The PDK used here is ASAP7 with modified .lib files: the timing, capacitance and power values were changed, while the .lef, .gds and wire RC files are unchanged. All results below are for the modified .lib, and differ from what the original PDK gives.

$ cat config.mk
export PLATFORM = asap7
export DESIGN_NAME = frame_packetizer
export DESIGN_NICKNAME = d
export VERILOG_FILES = /design/src/rtl/vga_pkg.sv /design/src/rtl/pix_skid_fifo.sv /design/src/rtl/frame_packetizer.sv
export SDC_FILE = /design/constraint.sdc
export NUM_CORES = 1
export LEC_CHECK = 0
export ABC_AREA = 1
export BUFFER_PORTS_ARGS = -buffer_cell BUFx2_ASAP7_75t_R
export CAP_MARGIN = 20
export CORE_MARGIN = 1.5
export CORE_UTILIZATION = 59
export CORNER = TC
export DETAILED_ROUTE_END_ITERATION = 8
export GPL_ROUTABILITY_DRIVEN = 1
export HOLD_SLACK_MARGIN = 3.0
export PLACE_DENSITY_LB_ADDON = 0.1
export SLEW_MARGIN = 10
export SYNTH_ARGS = -nofsm -noshare
export SYNTH_HDL_FRONTEND = slang
export SYNTH_HIERARCHICAL = 1
export SYNTH_MINIMUM_KEEP_SIZE = 0
export SYNTH_SLANG_ARGS = --single-unit
export TC_NLDM_LIB_FILES = /design/modified/asap7sc7p5t_AO_RVT_TT_nldm_211120.lib /design/modified/asap7sc7p5t_INVBUF_RVT_TT_nldm_220122.lib /design/modified/asap7sc7p5t_OA_RVT_TT_nldm_211120.lib /design/modified/asap7sc7p5t_SIMPLE_RVT_TT_nldm_211120.lib /design/modified/asap7sc7p5t_SEQ_RVT_TT_nldm_220123.lib
export TNS_END_PERCENT = 10
$ cat constraint.sdc
# times in ps, capacitances in fF
create_clock -name clk -period 280 [get_ports clk]
set_input_delay 14 -clock clk [delete_from_list [all_inputs] [get_ports clk]]
set_output_delay 14 -clock clk [all_outputs]
set_load 1 [all_outputs]
$ cat src/rtl/vga_pkg.sv
// Shared definitions for the VGA frame path.
//   IMG_W_DEF / IMG_H_DEF : default frame geometry (pixels per line, lines)
//   PIX_W                 : RGB444 pixel width
//   pkt_state_e           : frame_packetizer FSM state encoding
package vga_pkg;
   localparam int IMG_W_DEF = 160;
   localparam int IMG_H_DEF = 120;
   localparam int PIX_W     = 12;

   typedef enum logic [1:0] {
      ST_IDLE   = 2'd0,
      ST_STREAM = 2'd1,
      ST_DRAIN  = 2'd2
   } pkt_state_e;
endpackage

$ cat src/rtl/pix_skid_fifo.sv
// Two-entry pixel FIFO sitting between the frame-buffer read port and the
// VGA stage.
//   push/push_data : write one pixel (ignored when full)
//   pop            : remove the head pixel (ignored when empty)
//   head_data      : current head pixel
//   full/empty     : occupancy flags
//   count          : number of stored pixels (0..2)
module pix_skid_fifo
   import vga_pkg::*;
#(
   parameter int W = PIX_W
) (
   input  logic         clk,
   input  logic         reset_n,
   input  logic         push,
   input  logic [W-1:0] push_data,
   input  logic         pop,
   output logic [W-1:0] head_data,
   output logic         full,
   output logic         empty,
   output logic [1:0]   count
);
   logic [W-1:0] mem_q [2];
   logic [W-1:0] mem_d [2];
   logic         wr_ptr_q, wr_ptr_d;
   logic         rd_ptr_q, rd_ptr_d;
   logic [1:0]   count_q, count_d;
   logic         do_push, do_pop;

   assign full      = (count_q == 2'd2);
   assign empty     = (count_q == 2'd0);
   assign count     = count_q;
   assign head_data = mem_q[rd_ptr_q];

   // Pushing is blocked when full, so a push never lands on the entry being
   // popped in the same cycle.
   always_comb begin
      mem_d    = mem_q;
      wr_ptr_d = wr_ptr_q;
      rd_ptr_d = rd_ptr_q;
      do_push  = push & ~full;
      do_pop   = pop & ~empty;
      if (do_push) begin
         mem_d[wr_ptr_q] = push_data;
         wr_ptr_d        = ~wr_ptr_q;
      end
      if (do_pop) rd_ptr_d = ~rd_ptr_q;
      count_d = 2'(count_q + {1'b0, do_push} - {1'b0, do_pop});
   end

   always_ff @(posedge clk or negedge reset_n) begin
      if (!reset_n) begin
         mem_q[0] <= '0;
         mem_q[1] <= '0;
         wr_ptr_q <= 1'b0;
         rd_ptr_q <= 1'b0;
         count_q  <= 2'd0;
      end else begin
         mem_q    <= mem_d;
         wr_ptr_q <= wr_ptr_d;
         rd_ptr_q <= rd_ptr_d;
         count_q  <= count_d;
      end
   end
endmodule

$ cat src/rtl/frame_packetizer.sv
// Streams one frame out of a frame buffer to the VGA pixel-filter stage.
//   start              : request one frame (ignored while busy)
//   busy               : frame in progress
//   mem_addr/mem_rd    : frame-buffer read port, data returns 1 cycle later
//   mem_data           : returned RGB444 pixel
//   vga_ready          : downstream can accept a pixel
//   out_data/out_valid : pixel stream, transfer when valid & ready
//   start_p/end_p      : first / last pixel markers, qualified by out_valid
//   frame_done         : one-cycle pulse after the last transfer
module frame_packetizer
   import vga_pkg::*;
#(
   parameter int IMG_W  = IMG_W_DEF,
   parameter int IMG_H  = IMG_H_DEF,
   parameter int ADDR_W = 15
) (
   input  logic              clk,
   input  logic              reset_n,
   input  logic              start,
   output logic              busy,
   output logic [ADDR_W-1:0] mem_addr,
   output logic              mem_rd,
   input  logic [PIX_W-1:0]  mem_data,
   input  logic              vga_ready,
   output logic [PIX_W-1:0]  out_data,
   output logic              out_valid,
   output logic              start_p,
   output logic              end_p,
   output logic              frame_done
);
   localparam int NPIX  = IMG_W * IMG_H;
   localparam int CNT_W = $clog2(NPIX + 1);
   localparam logic [CNT_W-1:0] TOTAL = CNT_W'(NPIX);
   localparam logic [CNT_W-1:0] LAST  = CNT_W'(NPIX - 1);

   pkt_state_e       state_q, state_d;
   logic [CNT_W-1:0] rd_cnt_q, rd_cnt_d;      // reads issued this frame
   logic [CNT_W-1:0] xfer_cnt_q, xfer_cnt_d;  // pixels transferred this frame
   logic             inflight_q;              // read issued last cycle
   logic             frame_done_q, frame_done_d;

   logic             fifo_full, fifo_empty;
   logic [1:0]       fifo_count;
   logic             xfer, rd_ok;
   logic [2:0]       occ;

   assign out_valid  = ~fifo_empty;
   assign xfer       = out_valid & vga_ready;
   assign busy       = (state_q != ST_IDLE);
   assign mem_addr   = ADDR_W'(rd_cnt_q);
   assign start_p    = out_valid & (xfer_cnt_q == '0);
   assign end_p      = out_valid & (xfer_cnt_q == LAST);
   assign frame_done = frame_done_q;

   // Occupancy seen at the end of this cycle: stored pixels plus the read
   // returning now, minus the pixel leaving now. A new read is allowed only
   // if it still leaves room for its own return, which keeps full-rate
   // streaming while never overrunning the two entries.
   assign occ   = 3'({1'b0, fifo_count} + {2'b0, inflight_q} - {2'b0, xfer});
   assign rd_ok = (occ < 3'd2) && (rd_cnt_q != TOTAL) && !(fifo_full && !xfer);

   pix_skid_fifo #(.W(PIX_W)) u_fifo (
      .clk       (clk),
      .reset_n   (reset_n),
      .push      (inflight_q),
      .push_data (mem_data),
      .pop       (xfer),
      .head_data (out_data),
      .full      (fifo_full),
      .empty     (fifo_empty),
      .count     (fifo_count)
   );

   always_comb begin
      state_d      = state_q;
      mem_rd       = 1'b0;
      frame_done_d = 1'b0;
      case (state_q)
         ST_IDLE: begin
            // Issue the first read in the start cycle so pixel 0 is at the
            // FIFO head two cycles later.
            if (start) begin
               mem_rd  = rd_ok;
               state_d = ST_STREAM;
            end
         end
         ST_STREAM: begin
            mem_rd = rd_ok;
            if ((rd_ok && rd_cnt_q == LAST) || rd_cnt_q == TOTAL)
               state_d = ST_DRAIN;
         end
         ST_DRAIN: begin
            if (xfer && xfer_cnt_q == LAST) begin
               state_d      = ST_IDLE;
               frame_done_d = 1'b1;
            end
         end
         default: state_d = ST_IDLE;
      endcase
      rd_cnt_d   = rd_cnt_q + {{(CNT_W-1){1'b0}}, mem_rd};
      xfer_cnt_d = xfer_cnt_q + {{(CNT_W-1){1'b0}}, xfer};
      if (frame_done_d) begin
         rd_cnt_d   = '0;
         xfer_cnt_d = '0;
      end
   end

   always_ff @(posedge clk or negedge reset_n) begin
      if (!reset_n) begin
         state_q      <= ST_IDLE;
         rd_cnt_q     <= '0;
         xfer_cnt_q   <= '0;
         inflight_q   <= 1'b0;
         frame_done_q <= 1'b0;
      end else begin
         state_q      <= state_d;
         rd_cnt_q     <= rd_cnt_d;
         xfer_cnt_q   <= xfer_cnt_d;
         inflight_q   <= mem_rd;
         frame_done_q <= frame_done_d;
      end
   end
endmodule

$ cat asap7_excerpts/config.mk
# From asap7/config.mk (excerpt)
# The design's config.mk overrides what is set with ?=.
export DONT_USE_CELLS          = *x1p*_ASAP7* *xp*_ASAP7*
export DONT_USE_CELLS          += SDF* ICG*
export MIN_ROUTING_LAYER       ?= M2
export MIN_CLK_ROUTING_LAYER   ?= M4
export MAX_ROUTING_LAYER       ?= M7
$ cat asap7_excerpts/tech.lef
# From asap7/lef/asap7_tech_1x_201209.lef (excerpt)
LAYER M2
  TYPE ROUTING ;
  DIRECTION HORIZONTAL ;
  WIDTH 0.018 ;
  PITCH 0.045 0.036 ;
END M2
LAYER M3
  TYPE ROUTING ;
  DIRECTION VERTICAL ;
  PITCH 0.036 ;
  WIDTH 0.018 ;
END M3
LAYER M4
  TYPE ROUTING ;
  DIRECTION HORIZONTAL ;
  PITCH 0.048 ;
  WIDTH 0.024 ;
END M4
LAYER M5
  TYPE ROUTING ;
  DIRECTION VERTICAL ;
  PITCH 0.048 ;
  WIDTH 0.024 ;
END M5
LAYER M6
  TYPE ROUTING ;
  DIRECTION HORIZONTAL ;
  PITCH 0.064 ;
  WIDTH 0.032 ;
END M6
LAYER M7
  TYPE ROUTING ;
  DIRECTION VERTICAL ;
  PITCH 0.064 ;
  WIDTH 0.032 ;
  TYPE ROUTING ;
  DIRECTION VERTICAL ;
END M7
# From asap7/lef/asap7sc7p5t_28_R_1x_220121a.lef (excerpt)
SITE asap7sc7p5t
  CLASS CORE ;
  SIZE 0.054 BY 0.270 ;
END asap7sc7p5t
$ cat asap7_excerpts/setRC.tcl
# From asap7/setRC.tcl (excerpt)
# kohm/um and fF/um, for estimates until the routed wires are extracted.
set_layer_rc -layer M2 -resistance 4.62311E-02 -capacitance 1.84542E-01
set_layer_rc -layer M3 -resistance 3.63251E-02 -capacitance 1.53955E-01
set_layer_rc -layer M4 -resistance 2.03083E-02 -capacitance 1.89434E-01
set_layer_rc -layer M5 -resistance 1.93005E-02 -capacitance 1.71593E-01
set_layer_rc -layer M6 -resistance 1.18619E-02 -capacitance 1.76146E-01
set_layer_rc -layer M7 -resistance 1.25311E-02 -capacitance 1.47030E-01
set_wire_rc -signal -resistance 3.23151E-02 -capacitance 1.73323E-01
set_wire_rc -clock -resistance 5.13971E-02 -capacitance 1.44549E-01
$ cat asap7_excerpts/modified/cells.lib
/* modified .lib (not the original values) */
/* An excerpt, not the whole library; the values are the modified ones that the flow read. It holds,
   for a selection of cell families, the type with the most instances after synthesis (run 1). It
   also covers part of the worst setup path after synthesis (run 1). Some of that path's arcs have
   their delay table, with only the index points near the path's slews and loads. Further tables are
   examples, with their first few index points only. All files have the units and conditions of the
   first. Other cells, attributes and tables are omitted. */
/* /design/modified/asap7sc7p5t_AO_RVT_TT_nldm_211120.lib (modified) */
library (asap7sc7p5t_AO_RVT_TT_nldm_211120) {
  delay_model : table_lookup;
  capacitive_load_unit (1,ff);
  leakage_power_unit : "1pW";
  time_unit : "1ps";
  voltage_unit : "1V";
  nom_voltage : 0.7;
  lu_table_template (delay_template_7x7_x1) {
    variable_1 : input_net_transition;
    variable_2 : total_output_net_capacitance;
  }
  cell (AO21x1_ASAP7_75t_R) {
    area : 0.08748;
    leakage_power () {
      value : 230.533;
    }
    pin (Y) {
      direction : output;
      function : "(A1 * A2) + (B)";
      max_capacitance : 46.08;
    }
    pin (A1) {
      direction : input;
      capacitance : 0.561585;
      rise_capacitance : 0.561585;
      fall_capacitance : 0.552954;
    }
    pin (A2) {
      direction : input;
      capacitance : 0.57572;
      rise_capacitance : 0.57572;
      fall_capacitance : 0.575306;
    }
    pin (B) {
      direction : input;
      capacitance : 0.576444;
      rise_capacitance : 0.570155;
      fall_capacitance : 0.576444;
    }
  }
  cell (AOI21x1_ASAP7_75t_R) {
    area : 0.11664;
    pin (Y) {
      direction : output;
      function : "(!A1 * !B) + (!A2 * !B)";
      max_capacitance : 23.04;
      timing () {
        related_pin : "A2";
        timing_sense : negative_unate;
        timing_type : combinational;
        cell_rise (delay_template_7x7_x1) {
          index_1 ("5, 10");
          index_2 ("0.36, 0.72");
          values ( \
            "4.67262, 5.4343", \
            "5.40865, 6.16109" \
          );
        }
      }
    }
    pin (A1) {
      direction : input;
      capacitance : 1.12365;
      rise_capacitance : 1.10982;
      fall_capacitance : 1.12365;
    }
    pin (A2) {
      direction : input;
      capacitance : 0.972922;
      rise_capacitance : 0.972922;
      fall_capacitance : 0.97209;
    }
    pin (B) {
      direction : input;
      capacitance : 1.14571;
      rise_capacitance : 1.14571;
      fall_capacitance : 1.14372;
    }
  }
}
/* /design/modified/asap7sc7p5t_INVBUF_RVT_TT_nldm_220122.lib (modified) */
library (asap7sc7p5t_INVBUF_RVT_TT_nldm_211120) {
  lu_table_template (delay_template_7x7_x1) {
    variable_1 : input_net_transition;
    variable_2 : total_output_net_capacitance;
  }
  power_lut_template (power_template_7x7_x1) {
    variable_1 : input_transition_time;
    variable_2 : total_output_net_capacitance;
  }
  cell (BUFx2_ASAP7_75t_R) {
    area : 0.0729;
    leakage_power () {
      value : 201.91;
    }
    pin (Y) {
      direction : output;
      function : "A";
      max_capacitance : 92.16;
    }
    pin (A) {
      direction : input;
      capacitance : 0.464823;
      rise_capacitance : 0.464823;
      fall_capacitance : 0.46478;
    }
  }
  cell (BUFx3_ASAP7_75t_R) {
    area : 0.08748;
    pin (Y) {
      direction : output;
      function : "A";
      max_capacitance : 92.16;
      timing () {
        related_pin : "A";
        timing_sense : positive_unate;
        timing_type : combinational;
        cell_fall (delay_template_7x7_x1) {
          index_1 ("5, 10");
          index_2 ("2.88, 5.76");
          values ( \
            "11.32, 13.5752", \
            "12.3398, 14.5942" \
          );
        }
      }
    }
    pin (A) {
      direction : input;
      capacitance : 0.547743;
      rise_capacitance : 0.547743;
      fall_capacitance : 0.547722;
    }
  }
  cell (INVx1_ASAP7_75t_R) {
    area : 0.04374;
    leakage_power () {
      value : 65.9949;
    }
    pin (Y) {
      direction : output;
      function : "!A";
      max_capacitance : 46.08;
      internal_power () {
        related_pin : "A";
        rise_power (power_template_7x7_x1) {
          index_1 ("5, 10");
          index_2 ("0.72, 1.44, 2.88");
          values ( \
            "0.178717, 0.183393, 0.186552", \
            "0.170868, 0.17528, 0.176631" \
          );
        }
      }
    }
    pin (A) {
      direction : input;
      capacitance : 0.768711;
      rise_capacitance : 0.768711;
      fall_capacitance : 0.768362;
    }
  }
  cell (INVx3_ASAP7_75t_R) {
    area : 0.0729;
    pin (Y) {
      direction : output;
      function : "!A";
      max_capacitance : 92.16;
      timing () {
        related_pin : "A";
        timing_sense : negative_unate;
        timing_type : combinational;
        cell_rise (delay_template_7x7_x1) {
          index_1 ("10, 20");
          index_2 ("2.88, 5.76, 11.52");
          values ( \
            "4.93624, 6.93124, 10.9025", \
            "6.55886, 8.88727, 12.8363" \
          );
        }
      }
    }
    pin (A) {
      direction : input;
      capacitance : 2.19091;
      rise_capacitance : 2.18952;
      fall_capacitance : 2.19091;
    }
  }
}
/* /design/modified/asap7sc7p5t_OA_RVT_TT_nldm_211120.lib (modified) */
library (asap7sc7p5t_OA_RVT_TT_nldm_211120) {
  lu_table_template (delay_template_7x7_x1) {
    variable_1 : input_net_transition;
    variable_2 : total_output_net_capacitance;
  }
  cell (OA21x2_ASAP7_75t_R) {
    area : 0.10206;
    leakage_power () {
      value : 218.721;
    }
    pin (Y) {
      direction : output;
      function : "(A1 * B) + (A2 * B)";
      max_capacitance : 92.16;
      timing () {
        related_pin : "A1";
        timing_sense : positive_unate;
        timing_type : combinational;
        cell_rise (delay_template_7x7_x1) {
          index_1 ("5, 10");
          index_2 ("1.44, 2.88, 5.76");
          values ( \
            "16.1969, 19.0288, 23.944", \
            "17.3647, 20.1947, 25.1038" \
          );
        }
      }
    }
    pin (A1) {
      direction : input;
      capacitance : 0.504762;
      rise_capacitance : 0.497902;
      fall_capacitance : 0.504762;
    }
    pin (A2) {
      direction : input;
      capacitance : 0.532251;
      rise_capacitance : 0.531371;
      fall_capacitance : 0.532251;
    }
    pin (B) {
      direction : input;
      capacitance : 0.521115;
      rise_capacitance : 0.521115;
      fall_capacitance : 0.514251;
    }
  }
}
/* /design/modified/asap7sc7p5t_SIMPLE_RVT_TT_nldm_211120.lib (modified) */
library (asap7sc7p5t_SIMPLE_RVT_TT_nldm_211120) {
  lu_table_template (delay_template_7x7_x1) {
    variable_1 : input_net_transition;
    variable_2 : total_output_net_capacitance;
  }
  power_lut_template (power_template_7x7_x1) {
    variable_1 : input_transition_time;
    variable_2 : total_output_net_capacitance;
  }
  cell (AND3x1_ASAP7_75t_R) {
    area : 0.08748;
    leakage_power () {
      value : 164.239;
    }
    pin (Y) {
      direction : output;
      function : "(A * B * C)";
      max_capacitance : 46.08;
    }
    pin (A) {
      direction : input;
      capacitance : 0.57796;
      rise_capacitance : 0.57732;
      fall_capacitance : 0.57796;
    }
    pin (B) {
      direction : input;
      capacitance : 0.541955;
      rise_capacitance : 0.541955;
      fall_capacitance : 0.530279;
    }
    pin (C) {
      direction : input;
      capacitance : 0.541244;
      rise_capacitance : 0.541244;
      fall_capacitance : 0.528491;
    }
  }
  cell (AND3x4_ASAP7_75t_R) {
    area : 0.20412;
    pin (Y) {
      direction : output;
      function : "(A * B * C)";
      max_capacitance : 184.32;
      timing () {
        related_pin : "A";
        timing_sense : positive_unate;
        timing_type : combinational;
        cell_rise (delay_template_7x7_x1) {
          index_1 ("20, 40, 80");
          index_2 ("2.88, 5.76");
          values ( \
            "23.7505, 27.1138", \
            "28.1669, 31.4902", \
            "34.1291, 37.559" \
          );
        }
      }
    }
    pin (A) {
      direction : input;
      capacitance : 0.975013;
      rise_capacitance : 0.973625;
      fall_capacitance : 0.975013;
    }
    pin (B) {
      direction : input;
      capacitance : 0.933786;
      rise_capacitance : 0.933786;
      fall_capacitance : 0.898045;
    }
    pin (C) {
      direction : input;
      capacitance : 0.965095;
      rise_capacitance : 0.965095;
      fall_capacitance : 0.928316;
    }
  }
  cell (NAND2x1_ASAP7_75t_R) {
    area : 0.08748;
    leakage_power () {
      value : 116.781;
    }
    pin (Y) {
      direction : output;
      function : "(!A) + (!B)";
      max_capacitance : 46.08;
    }
    pin (A) {
      direction : input;
      capacitance : 1.0892;
      rise_capacitance : 1.0892;
      fall_capacitance : 1.04937;
    }
    pin (B) {
      direction : input;
      capacitance : 1.08936;
      rise_capacitance : 1.08773;
      fall_capacitance : 1.08936;
    }
  }
  cell (NAND2x2_ASAP7_75t_R) {
    area : 0.1458;
    pin (Y) {
      direction : output;
      function : "(!A) + (!B)";
      max_capacitance : 92.16;
      timing () {
        related_pin : "B";
        timing_sense : negative_unate;
        timing_type : combinational;
        cell_rise (delay_template_7x7_x1) {
          index_1 ("10, 20");
          index_2 ("11.52, 23.04");
          values ( \
            "26.5049, 46.1898", \
            "29.5394, 49.3462" \
          );
        }
      }
    }
    pin (A) {
      direction : input;
      capacitance : 2.11425;
      rise_capacitance : 2.11425;
      fall_capacitance : 2.03229;
    }
    pin (B) {
      direction : input;
      capacitance : 2.24347;
      rise_capacitance : 2.24195;
      fall_capacitance : 2.24347;
    }
  }
  cell (NOR2x1_ASAP7_75t_R) {
    area : 0.08748;
    leakage_power () {
      value : 169.87;
    }
    pin (Y) {
      direction : output;
      function : "(!A * !B)";
      max_capacitance : 46.08;
      internal_power () {
        related_pin : "B";
        rise_power (power_template_7x7_x1) {
          index_1 ("5, 10");
          index_2 ("0.72, 1.44");
          values ( \
            "0.228081, 0.232551", \
            "0.22085, 0.227728" \
          );
        }
      }
    }
    pin (A) {
      direction : input;
      capacitance : 1.15156;
      rise_capacitance : 1.1083;
      fall_capacitance : 1.15156;
    }
    pin (B) {
      direction : input;
      capacitance : 1.16976;
      rise_capacitance : 1.16976;
      fall_capacitance : 1.16692;
    }
  }
  cell (NOR3x1_ASAP7_75t_R) {
    area : 0.16038;
    pin (Y) {
      direction : output;
      function : "(!A * !B * !C)";
      max_capacitance : 46.08;
      timing () {
        related_pin : "A";
        timing_sense : negative_unate;
        timing_type : combinational;
        cell_fall (delay_template_7x7_x1) {
          index_1 ("40, 80");
          index_2 ("2.88, 5.76");
          values ( \
            "19.2589, 26.2933", \
            "25.639, 35.0697" \
          );
        }
      }
    }
    pin (A) {
      direction : input;
      capacitance : 1.51322;
      rise_capacitance : 1.51322;
      fall_capacitance : 1.50967;
    }
    pin (B) {
      direction : input;
      capacitance : 1.46994;
      rise_capacitance : 1.41102;
      fall_capacitance : 1.46994;
    }
    pin (C) {
      direction : input;
      capacitance : 1.42048;
      rise_capacitance : 1.35533;
      fall_capacitance : 1.42048;
    }
  }
  cell (OR3x1_ASAP7_75t_R) {
    area : 0.08748;
    leakage_power () {
      value : 196.585;
    }
    pin (Y) {
      direction : output;
      function : "(A) + (B) + (C)";
      max_capacitance : 46.08;
      timing () {
        related_pin : "A";
        timing_sense : positive_unate;
        timing_type : combinational;
        cell_rise (delay_template_7x7_x1) {
          index_1 ("5, 10, 20");
          index_2 ("0.72, 1.44, 2.88");
          values ( \
            "10.9099, 13.4193, 18.1882", \
            "12.2839, 14.7886, 19.565", \
            "14.6414, 17.1522, 21.9339" \
          );
        }
      }
    }
    pin (A) {
      direction : input;
      capacitance : 0.550103;
      rise_capacitance : 0.550103;
      fall_capacitance : 0.548153;
    }
    pin (B) {
      direction : input;
      capacitance : 0.514348;
      rise_capacitance : 0.503821;
      fall_capacitance : 0.514348;
    }
    pin (C) {
      direction : input;
      capacitance : 0.514614;
      rise_capacitance : 0.503105;
      fall_capacitance : 0.514614;
    }
  }
  cell (TIEHIx1_ASAP7_75t_R) {
    area : 0.04374;
    leakage_power () {
      value : 1.35032;
    }
    pin (H) {
      direction : output;
      function : "1";
    }
  }
  cell (XOR2x2_ASAP7_75t_R) {
    area : 0.16038;
    leakage_power () {
      value : 342.192;
    }
    pin (Y) {
      direction : output;
      function : "(A * !B) + (!A * B)";
      max_capacitance : 92.16;
      timing () {
        related_pin : "A";
        timing_sense : positive_unate;
        timing_type : combinational;
        when : "!B";
        cell_rise (delay_template_7x7_x1) {
          index_1 ("5, 10");
          index_2 ("1.44, 2.88, 5.76");
          values ( \
            "17.9179, 20.9567, 26.1647", \
            "18.8562, 21.893, 27.1009" \
          );
        }
      }
    }
    pin (A) {
      direction : input;
      capacitance : 0.782711;
      rise_capacitance : 0.713275;
      fall_capacitance : 0.782711;
    }
    pin (B) {
      direction : input;
      capacitance : 0.826226;
      rise_capacitance : 0.826226;
      fall_capacitance : 0.819686;
    }
  }
}
/* /design/modified/asap7sc7p5t_SEQ_RVT_TT_nldm_220123.lib (modified) */
library (asap7sc7p5t_SEQ_RVT_TT_nldm_220123) {
  lu_table_template (delay_template_7x7) {
    variable_1 : input_net_transition;
    variable_2 : total_output_net_capacitance;
  }
  power_lut_template (passive_power_template_7x1) {
    variable_1 : input_transition_time;
  }
  cell (DFFASRHQNx1_ASAP7_75t_R) {
    area : 0.37908;
    leakage_power () {
      value : 519.399;
    }
    pin (QN) {
      direction : output;
      function : "IQN";
      max_capacitance : 46.08;
      timing () {
        related_pin : "CLK";
        timing_sense : non_unate;
        timing_type : rising_edge;
        cell_fall (delay_template_7x7) {
          index_1 ("5, 10");
          index_2 ("0.72, 1.44");
          values ( \
            "25.635, 28.4852", \
            "26.4736, 29.3304" \
          );
        }
      }
    }
    pin (CLK) {
      direction : input;
      capacitance : 0.402722;
      rise_capacitance : 0.402722;
      fall_capacitance : 0.401154;
      internal_power () {
        when : "(!D * !RESETN * !SETN * !QN)";
        rise_power (passive_power_template_7x1) {
          index_1 ("5, 10");
          values ( \
            "0.349788, 0.345981" \
          );
        }
      }
    }
    pin (D) {
      direction : input;
      capacitance : 0.488661;
      rise_capacitance : 0.488661;
      fall_capacitance : 0.486117;
    }
    pin (RESETN) {
      direction : input;
      capacitance : 0.643617;
      rise_capacitance : 0.643617;
      fall_capacitance : 0.641472;
    }
    pin (SETN) {
      direction : input;
      capacitance : 0.939122;
      rise_capacitance : 0.937199;
      fall_capacitance : 0.939122;
    }
    ff (IQN,IQNN) {
      clear : "!SETN";
      clocked_on : "CLK";
      next_state : "!D";
      preset : "!RESETN";
    }
  }
}
# results with the modified .lib
* Cells and area after synthesis (run 1), for the excerpt's cell types *
instances and area
  cell              count  total area (µm²)
  NOR2x1            78     6.823
  INVx1             65     2.843
  DFFASRHQNx1       62     23.503
  AO21x1            29     2.537
  AOI21x1           19     2.216
  AND3x1            18     1.575
  NAND2x1           14     1.225
  XOR2x2            9      1.443
  NOR3x1            7      1.123
  OA21x2            7      0.714
  BUFx2             5      0.364
  BUFx3             4      0.350
  OR3x1             4      0.350
  NAND2x2           2      0.292
  INVx3             2      0.146
  TIEHIx1           2      0.087
  AND3x4            1      0.204
  other types (20)  77     9.769
  total             405    55.564

* Slew, load and delay along the worst setup path after synthesis (run 1) *
No wires, ideal clock.

launch
  path kind = register to register
  launch clock arrival = 0.0 ps

arcs
  cell         timing arc  transitions   slew at the input (ps)  output load (fF)  arc delay (ps)
  DFFASRHQNx1  CLK -> QN   rise -> fall  0.0                     0.55              24.1
  BUFx3        A -> Y      fall -> fall  9.6                     5.43              14.3
  INVx3        A -> Y      fall -> rise  10.1                    7.78              8.3
  NOR2x1       B -> Y      rise -> fall  13.0                    5.01              17.1
  NOR2x2       A -> Y      fall -> rise  27.2                    5.95              17.1
  AND3x4       A -> Y      rise -> rise  22.4                    2.14              23.4
  NOR2x2       A -> Y      rise -> fall  10.3                    2.82              9.0
  NAND2x2      B -> Y      fall -> rise  10.7                    12.60             28.6
  NOR3x1       A -> Y      rise -> fall  53.5                    4.29              25.3
  AND2x2       B -> Y      fall -> fall  28.5                    0.97              20.9
  AOI21x1      A2 -> Y     fall -> rise  7.1                     0.49              5.2

end of the path
  arrival = 193.3 ps
  data required time = 271.0 ps
  setup slack = 77.7 ps

# results with the modified .lib
==> metrics.md, run 1 <==
| Metric | Value |
|---|---|
| Via count | 3824 |
| Top cells by area, synth | DFFASRHQNx1 (42%), NOR2x1 (12%), INVx1 (5.1%) |
| Post-synthesis register bit count | 62 |
| First-pass GRT wire length | 1.655 mm |
| Final cycle utilization of the critical path | 84.25% |
| CP max stage cell | DFFASRHQNx1 |
| Setup ws final | 44.10 ps |
| Seq pwr share | between 40% and 50% |
| RSZ-0062 raised after global routing | false |
| Max stage delay on crit path | 41 ps |
| Final min period | roughly 240 ps |
| M2 WL | 378 microns |
| Critical path capture point type | primary output |
| H-tree depth | 3 |
| Clock share of power | 9.5% |
| Peak supply drop | 0.009319 V |
| Area growth, synth to finish | 18.29% |
| Cell family with the largest share of critical-path delay | simple AND/OR/NAND/NOR gates |
| Vias in the first global route | 3608 |
| CTS Buffer Depth | 2 |
| Drt wl/cell | about 1.6 microns |
| Critical Path RT | around 270 ps |
| P_int | roughly 1 mW |
| Row cnt | 35 |
| Final core utilization | 71.96% |
| Max FO, Critical Path | 8 |
| Slew HR | about half |
| Max_cap viols | 0 |
| Outcome | finished, final reports clean |
| Cells after Synth | 405 |
| Via density per instance | roughly 6.2 |
| WL M4 | 89 microns |
| Net Sw Frac | 37.29% |
| Dpl ws | 60.56 ps |
| Critical path startpoint category | flop |
| Slew Viols, Final | 0 |
| Final setup violating endpoints | 0 |
| Routed wl M3 | 509 microns |
| Comb power frac | 50.0% |
| Initial core utilization | between 60% and 70% |
| Cells along the critical path | INVx3, NOR2x1, NOR2x2, INVx1, AOI21x1, INVx1, NOR2x2, NAND2x2, INVx2, BUFx2 |
| Worst Clk Skew | between 3 and 4 ps |
| IO buf count | 48 |
| Min-Delay Path Class | in2async |
| Setup TNS | 0 ps |
| Setup Crit Path Kind | reg2out |
| Top routing layer in use | M5 |
| Pin count of the biggest net entering global routing | 63 |
| CP Buf/Inv Count | 5 |
| Fin nets | 557 |
| Clock sink total | 62 |
| GPL Wtd Cong | 0.5585 |
| Final hold vios | 0 |
| Pwr Total | 1.622 mW |
| Dpl hpwl | roughly 740 microns |
| Post-synth top area share | 42.30% |
| Clk root buf | BUFx2 |
| Fraction of layout cells with a size suffix above 1 | 29.54% |
| Post-route ant nets | 0 |
| Sequential Area | approximately 24 sq um |
| Final Instance Area | 65.73 sq um |
| Switching power | 0.6050 mW |
| Clock network latency to the later pin of the worst-skew pair | 35 ps |
| Gr ovfl total | 0 |
| Worst Path Arrival | 222 ps |
| Total core area | 91.34 sq um |
| I/O Pins | 49 |
| Die Y | 12.70 microns |
| Total wire length | about 1000 microns |
| TritonCTS Buffers | 9 |
| Fmax | 4.239 GHz |
| Multi-input gate area | 27.03 sq um |
| Fillers | 508 |
| Post-synth top area cell | DFFASRHQNx1 |
| Register area share after synthesis | 42.30% |
| Post-CTS Setup Bufs | 0 |
| # DRC | 0 |
| Ys Warns | 33 |
| Worst-margin pin slew | 159.6 ps |
| Die W | 12.70 microns |
| Library cells used by synthesis | 37 |
| Pwr dens | approximately 25000 mW/mm^2 |
| Synthesized area | 55.56 sq um |
| Dpl cell area | approximately 62 sq um |
| Ant diodes | 0 |
| TritonRoute pass-1 iters | 2 |
| Die area | about 160 sq um |
| Leak pwr | roughly 73 nW |
| Synth Area per Inst | 0.1372 sq um |
| Clock-pin slew on the worst setup and hold paths | 19 ps |
| GR Util All Layers | 7.655% |
| CTS tree | done |
| Iteration-0 DRC Markers | 105 |
## registers in the layout (all words and copies together), names as in the netlist
signal,count
xfer_cnt_q,15
u_fifo/wr_ptr_q,1
u_fifo/count,2
u_fifo/rd_ptr_q,1
state_q,2
inflight_q,1
u_fifo/mem_q,24
mem_addr,15
frame_done,1
## placed cells by master (no fill, tap or decap), drive strengths merged
cell	instances
BUF	88
AOI211	3
XNOR2	2
NAND3	4
TIEHI	62
INV	80
AND2	9
AND4	6
NOR3	8
XOR2	11
OR3	4
OAI21	3
AO32	1
AND3	20
DFFASRHQN	62
OA21	7
AO21	45
NAND2	16
NOR2	83
AOI21	19
AND5	3
AO31	6
OR4	3
## final cells by class
type	instances	area share, %
clock inverter	4	0.3106
multi-input combinational	253	41.13
sequential	62	35.76
tap	70	3.106
clock buffer	11	1.619
tie	62	4.126
timing repair buffer	77	8.540
inverter	76	5.413
## metal layers
layer,vias to the layer above,global-route usage (%)
M1,1490,-
M2,2103,17.29
M3,195,15.70
M4,36,2.431
M5,0,1.950
M6,0,0
M7,-,0
## stage by stage
stage	hold WS, ps	std cells
after floorplan	3.630	465
after global placement	28.92	571
after detailed placement	28.58	571
after CTS	3.161	608
after global routing	8.346	615
final	7.890	615
## kinds of logic (layout without fill, tap and decap cells)
group / Yosys count / count (layout) / share of synthesized area, %
AOI/OAI and AO/OA: 84 / 84 / 17.08
buffers and inverters: 88 / 168 / 8.895
DFF: 62 / 62 / 42.30
and+or+nand+nor: 156 / 156 / 27.76
other: 2 / 62 / 0.1574
xor gates and xnor gates: 13 / 13 / 3.805
## repair_timing
item	in CTS	in global routing
endpoints found under the hold margin	24	9
gates resized for setup	0	0
hold buffers	22	7
endpoints found under the setup margin	0	0
## cell usage after synthesis, drive strengths merged
cell type,n
NOR2,83
INV,76
DFFASRHQN,62
AO21,45
AND3,20
AOI21,19
NAND2,16
BUF,12
XOR2,11
AND2,9
NOR3,8
OA21,7
AND4,6
AO31,6
NAND3,4
OR3,4
AND5,3
AOI211,3
OAI21,3
OR4,3
TIEHI,2
XNOR2,2
AO32,1
## power groups by stage
stage / clock network, mW / logic (mW) / registers [mW]
finish: 0.155 / 0.811 / 0.656
global route: 0.164 / 0.849 / 0.664
CTS: 0.156 / 0.812 / 0.656
detailed placement: 0 / 0.804 / 0.663
global placement: 0 / 0.798 / 0.662
floorplan: 0 / 0.770 / 0.612
## final timing paths
path	from	end	slack [ps]	cells after the start
setup / recovery	u_fifo/count[0]$_DFF_PN0_	mem_rd	44	10
hold / removal	reset_n	mem_addr[6]$_DFF_PN0_	8	1
max in group asynchronous	reset_n	u_fifo/mem_q[3]$_DFFE_PN0P_	234	1
hold reg to reg	mem_addr[14]$_DFF_PN0_	mem_addr[14]$_DFF_PN0_	37	3
setup reg to reg	u_fifo/count[0]$_DFF_PN0_	mem_addr[9]$_DFF_PN0_	57	11
min in group clk	mem_data[0]	u_fifo/mem_q[0]$_DFFE_PN0P_	12	4
## worst register-to-register path: stages (launching register included)
cell and delay, ps:
DFFASRHQNx1 41, INVx3 11, NOR2x1 21, NOR2x2 20, INVx1 11, AOI21x1 6, INVx1 7, NOR2x2 9
NAND2x2 29, NOR3x1 30, AND2x2 23, AOI21x1 6
Power figures use the tool's default switching activity.
==> inputs of run 2 (changes only) <==
--- a/config.mk
+++ b/config.mk
@@ -5,11 +5,11 @@
 export SDC_FILE = /design/constraint.sdc
 export NUM_CORES = 1
 export LEC_CHECK = 0
-export ABC_AREA = 1
+export ABC_AREA = 0
 export BUFFER_PORTS_ARGS = -buffer_cell BUFx2_ASAP7_75t_R
 export CAP_MARGIN = 20
 export CORE_MARGIN = 1.5
-export CORE_UTILIZATION = 59
+export CORE_UTILIZATION = 58
 export CORNER = TC
 export DETAILED_ROUTE_END_ITERATION = 8
 export GPL_ROUTABILITY_DRIVEN = 1
==> constraint.sdc (replaced) <==
# times in ps, capacitances in fF
create_clock -name clk -period 230 [get_ports clk]
set_input_delay 11.5 -clock clk [delete_from_list [all_inputs] [get_ports clk]]
set_output_delay 11.5 -clock clk [all_outputs]
set_load 1 [all_outputs]
# results with the modified .lib
==> run 2 against run 1 <==
Net effect:
- synthesized area fell by 11%
- core utilization rose by 0.68 points
- die area fell by 7.0%
- synthesized cell count fell by 16%
- register-to-register slack got worse by 44 ps
- critical path depth fell by 3
- clock skew fell by 0.58 ps
- worst setup slack got worse by 31 ps
- largest power group unchanged
- highest routed layer unchanged
==> metrics.md, run 2 <==
| Metric | Value |
|---|---|
| Outcome | finished, final reports clean |
| Critical path startpoint category | flop |
| Initial core utilization | 60.31% |
| Clock network latency to the later pin of the worst-skew pair | 33 ps |
| Via count | 3418 |
| CTS tree | done |
| Fmax | ~4.6 GHz |
| Clock-pin slew on the worst setup and hold paths | 18 ps |
| Reg2reg start | xfer_cnt_q[4]$_DFF_PN0_ |
| Hold_sp | mem_data[7] |
| Max FO, Critical Path | 7 |
| Die area | 150.0 sq um |
| Vias in the first global route | around 3.2k |
| Register with the most flip-flops | u_fifo/mem_q |
| Die Y | 12.25 microns |
| Dpl ws | 16.68 ps |
| Worst-margin pin slew | 157.3 ps |
| Switching power | 0.5707 mW |
| Cells along the critical path | AND2x2, INVx1, NAND2x1, OR4x1, AO21x1, INVx1, BUFx2 |
| Leak pwr | 63.87 nW |
| Clock share of power | a little over a tenth |
| Final core utilization | 72.64% |
| TritonRoute pass-1 iters | 4 |
| Synthesized area | 49.62 sq um |
| # DRC | 0 |
| Fin nets | 493 |
| Row cnt | 33 |
| Library cells used by synthesis | 31 |
| Slew HR | 50.85% |
| I/O Pins | 49 |
| CP max stage cell | OR4x1 |
| Setup ws final | 12.98 ps |
| Seq pwr share | 43.5% |
| IO buf count | 48 |
| Clk root buf | BUFx2 |
| Critical Path Start | u_fifo/count[1]$_DFF_PN0_ |
| Area growth, synth to finish | 20.45% |
| Most numerous cell on the critical path | INVx1 |
| Compound-Gate Fraction of Synth Area | 17.93% |
| Most common cell after layout, fill and taps aside | BUFx2 |
| Post-synth top cells | DFFASRHQNx1 (62), INVx1 (51), AO21x1 (28), NAND2x1 (28), OA21x2 (28) |
| Total core area | between 80 and 90 sq um |
| Post-synth top area cell | DFFASRHQNx1 |
| Most frequent cells in the layout | BUFx2 (82), DFFASRHQNx1 (62), TIEHIx1 (62) |
| Synth Area per Inst | 0.1459 sq um |
| Dpl hpwl | 628 microns |
| Adder-cell share of the synthesized area | 0% |
| Largest family of logic cells by synthesized area | simple AND/OR/NAND/NOR gates |
| TritonCTS Buffers | 9 |
| Ant diodes | 0 |
| Worst Path Arrival | about 210 ps |
| Ys Warns | 33 |
| Peak supply drop | 0.007745 V |
| GPL Wtd Cong | 0.5292 |
| Net Sw Frac | 32.09% |
| H-tree depth | 3 |
| Worst Clk Skew | 3.045 ps |
| Final setup violating endpoints | 0 |
| Top cells by area, synth | DFFASRHQNx1 (47%), OA21x2 (5.8%), AO21x1 (4.9%) |
| Min-Delay Path Class | in2reg |
| Max_cap viols | 0 |
| Total wire length | 883 microns |
| Async S/R FF share, synth | 100.0% |
| Drt wl/cell | 1.614 microns |
| Die W | 12.25 microns |
| First-pass GRT wire length | 1.482 mm |
| GR Util All Layers | about 7.4% |
| Final hold vios | 0 |
| Iteration-0 DRC Markers | 94 |
| Prevailing post-synth register cell | DFFASRHQNx1 |
| Post-route ant nets | 0 |
| Gr ovfl total | 0 |
| Max stage delay on crit path | approximately 37 ps |
| Post-synth top area share | between 40 and 50% |
| Post-synthesis register bit count | just over 60 |
| Comb power frac | 46.0% |
| Via density per instance | 6.249 |
| Count leader, synth | DFFASRHQNx1 |
| Critical path capture point type | primary output |
| Final cycle utilization of the critical path | 94.36% |
| P_int | 1.208 mW |
| Cells after Synth | 340 |
| Setup Crit Path Kind | reg2out |
| Clock sink total | 62 |
| Post_cts resized | 0 |
| Critical Path RT | between 200 and 250 ps |
| CTS Buffer Depth | 2 |
| Fraction of layout cells with a size suffix above 1 | approximately 34% |
| Pwr dens | 29760 mW/mm^2 |
| RSZ-0062 raised after global routing | false |
| Pin count of the biggest net entering global routing | 63 |
| Post-synthesis simple-gate area fraction | 22.22% |
| Register area share after synthesis | 47.37% |
| Final min period | 217.0 ps |
| Slew Viols, Final | 0 |
| XOR/XNOR Fraction of Synth Area | 4.525% |
| Largest register FFs | 24 |
==> run 2: cell count changes in the layout (fill, tap and decap cells not counted), moves of 14 or more <==
cell,delta
AOI21x1,-17
AO21x2,-16
NOR2x1,-61
NAND2x1,+14
OA21x2,+21
INVx1,-14
==> run 2: area by class of cell <==
class	count	area [sq um]
Inverter	52	2.347
Tap cell	66	1.925
Clock buffer	11	1.064
Clock inverter	4	0.2041
Fill cell	453	22.51
Sequential cell	62	23.50
Timing Repair Buffer	79	5.847
Multi-Input combinational cell	211	22.16
Tie cell	62	2.712
==> run 2: through the flow <==
step           power, mW  cells  TNS [ps]  cell area (sq um)  hold slack [ps]
4_1_cts            1.784    546         0              59.69            4.672
6_report           1.779    547         0              59.76            6.131
5_1_grt            1.843    547         0              59.76            3.081
3_5_place_dp       1.593    507         0              56.67            26.10
3_3_place_gp       1.588    507         0              56.67            26.06
2_1_floorplan      1.489    400    -1.118              52.24            1.130
==> run 2: cells by family after synthesis <==
kind of cell              after synthesis
AOI/OAI and AO/OA                      79
and+or+nand+nor                       118
other                                   2
buffers and inverters                  65
DFF                                    62
xor gates and xnor gates               14
==> run 2: power by group through the flow <==
stage	registers (mW)	clock network (mW)	logic, mW
detailed placement	0.782	0	0.811
floorplan	0.741	0	0.749
CTS	0.773	0.190	0.821
global route	0.784	0.200	0.860
global placement	0.781	0	0.807
finish	0.773	0.188	0.818
==> run 2: what timing repair did <==
item                                   4_1_cts  5_1_grt
setup buffers                                0        0
endpoints found under the hold margin       24        1
setup endpoints to repair                    0        1
hold buffers                                24        1
==> run 2: critical path: cells and delay by family, from the launching register on <==
kind | cells | cell delay [ps]
AO/OA/AOI/OAI | 1 | 17
buffers and inverters | 3 | 39
flip-flops | 1 | 36
AND/OR/NAND/NOR | 3 | 78
==> run 2: final timing paths <==
check                                               endpoint  slack, ps  depth (start not counted)
worst min register to register  u_fifo/mem_q[11]$_DFFE_PN0P_         33                          2
min in group asynchronous             mem_addr[11]$_DFF_PN0_         11                          1
worst max register to register      xfer_cnt_q[14]$_DFF_PN0_         14                          6
worst max-delay path                                  mem_rd         13                          7
max in group asynchronous          u_fifo/count[0]$_DFF_PN0_        183                          1
worst min-delay path             u_fifo/mem_q[7]$_DFFE_PN0P_          6                          3
==> run 2: layer usage <==
metal	track usage [%]	vias to the layer above	wire, microns
M4	2.447	38	76
M1	-	1354	-
M2	17.15	1841	346
M6	0	0	0
M5	2.574	0	32
M3	14.15	185	428
M7	0	-	0
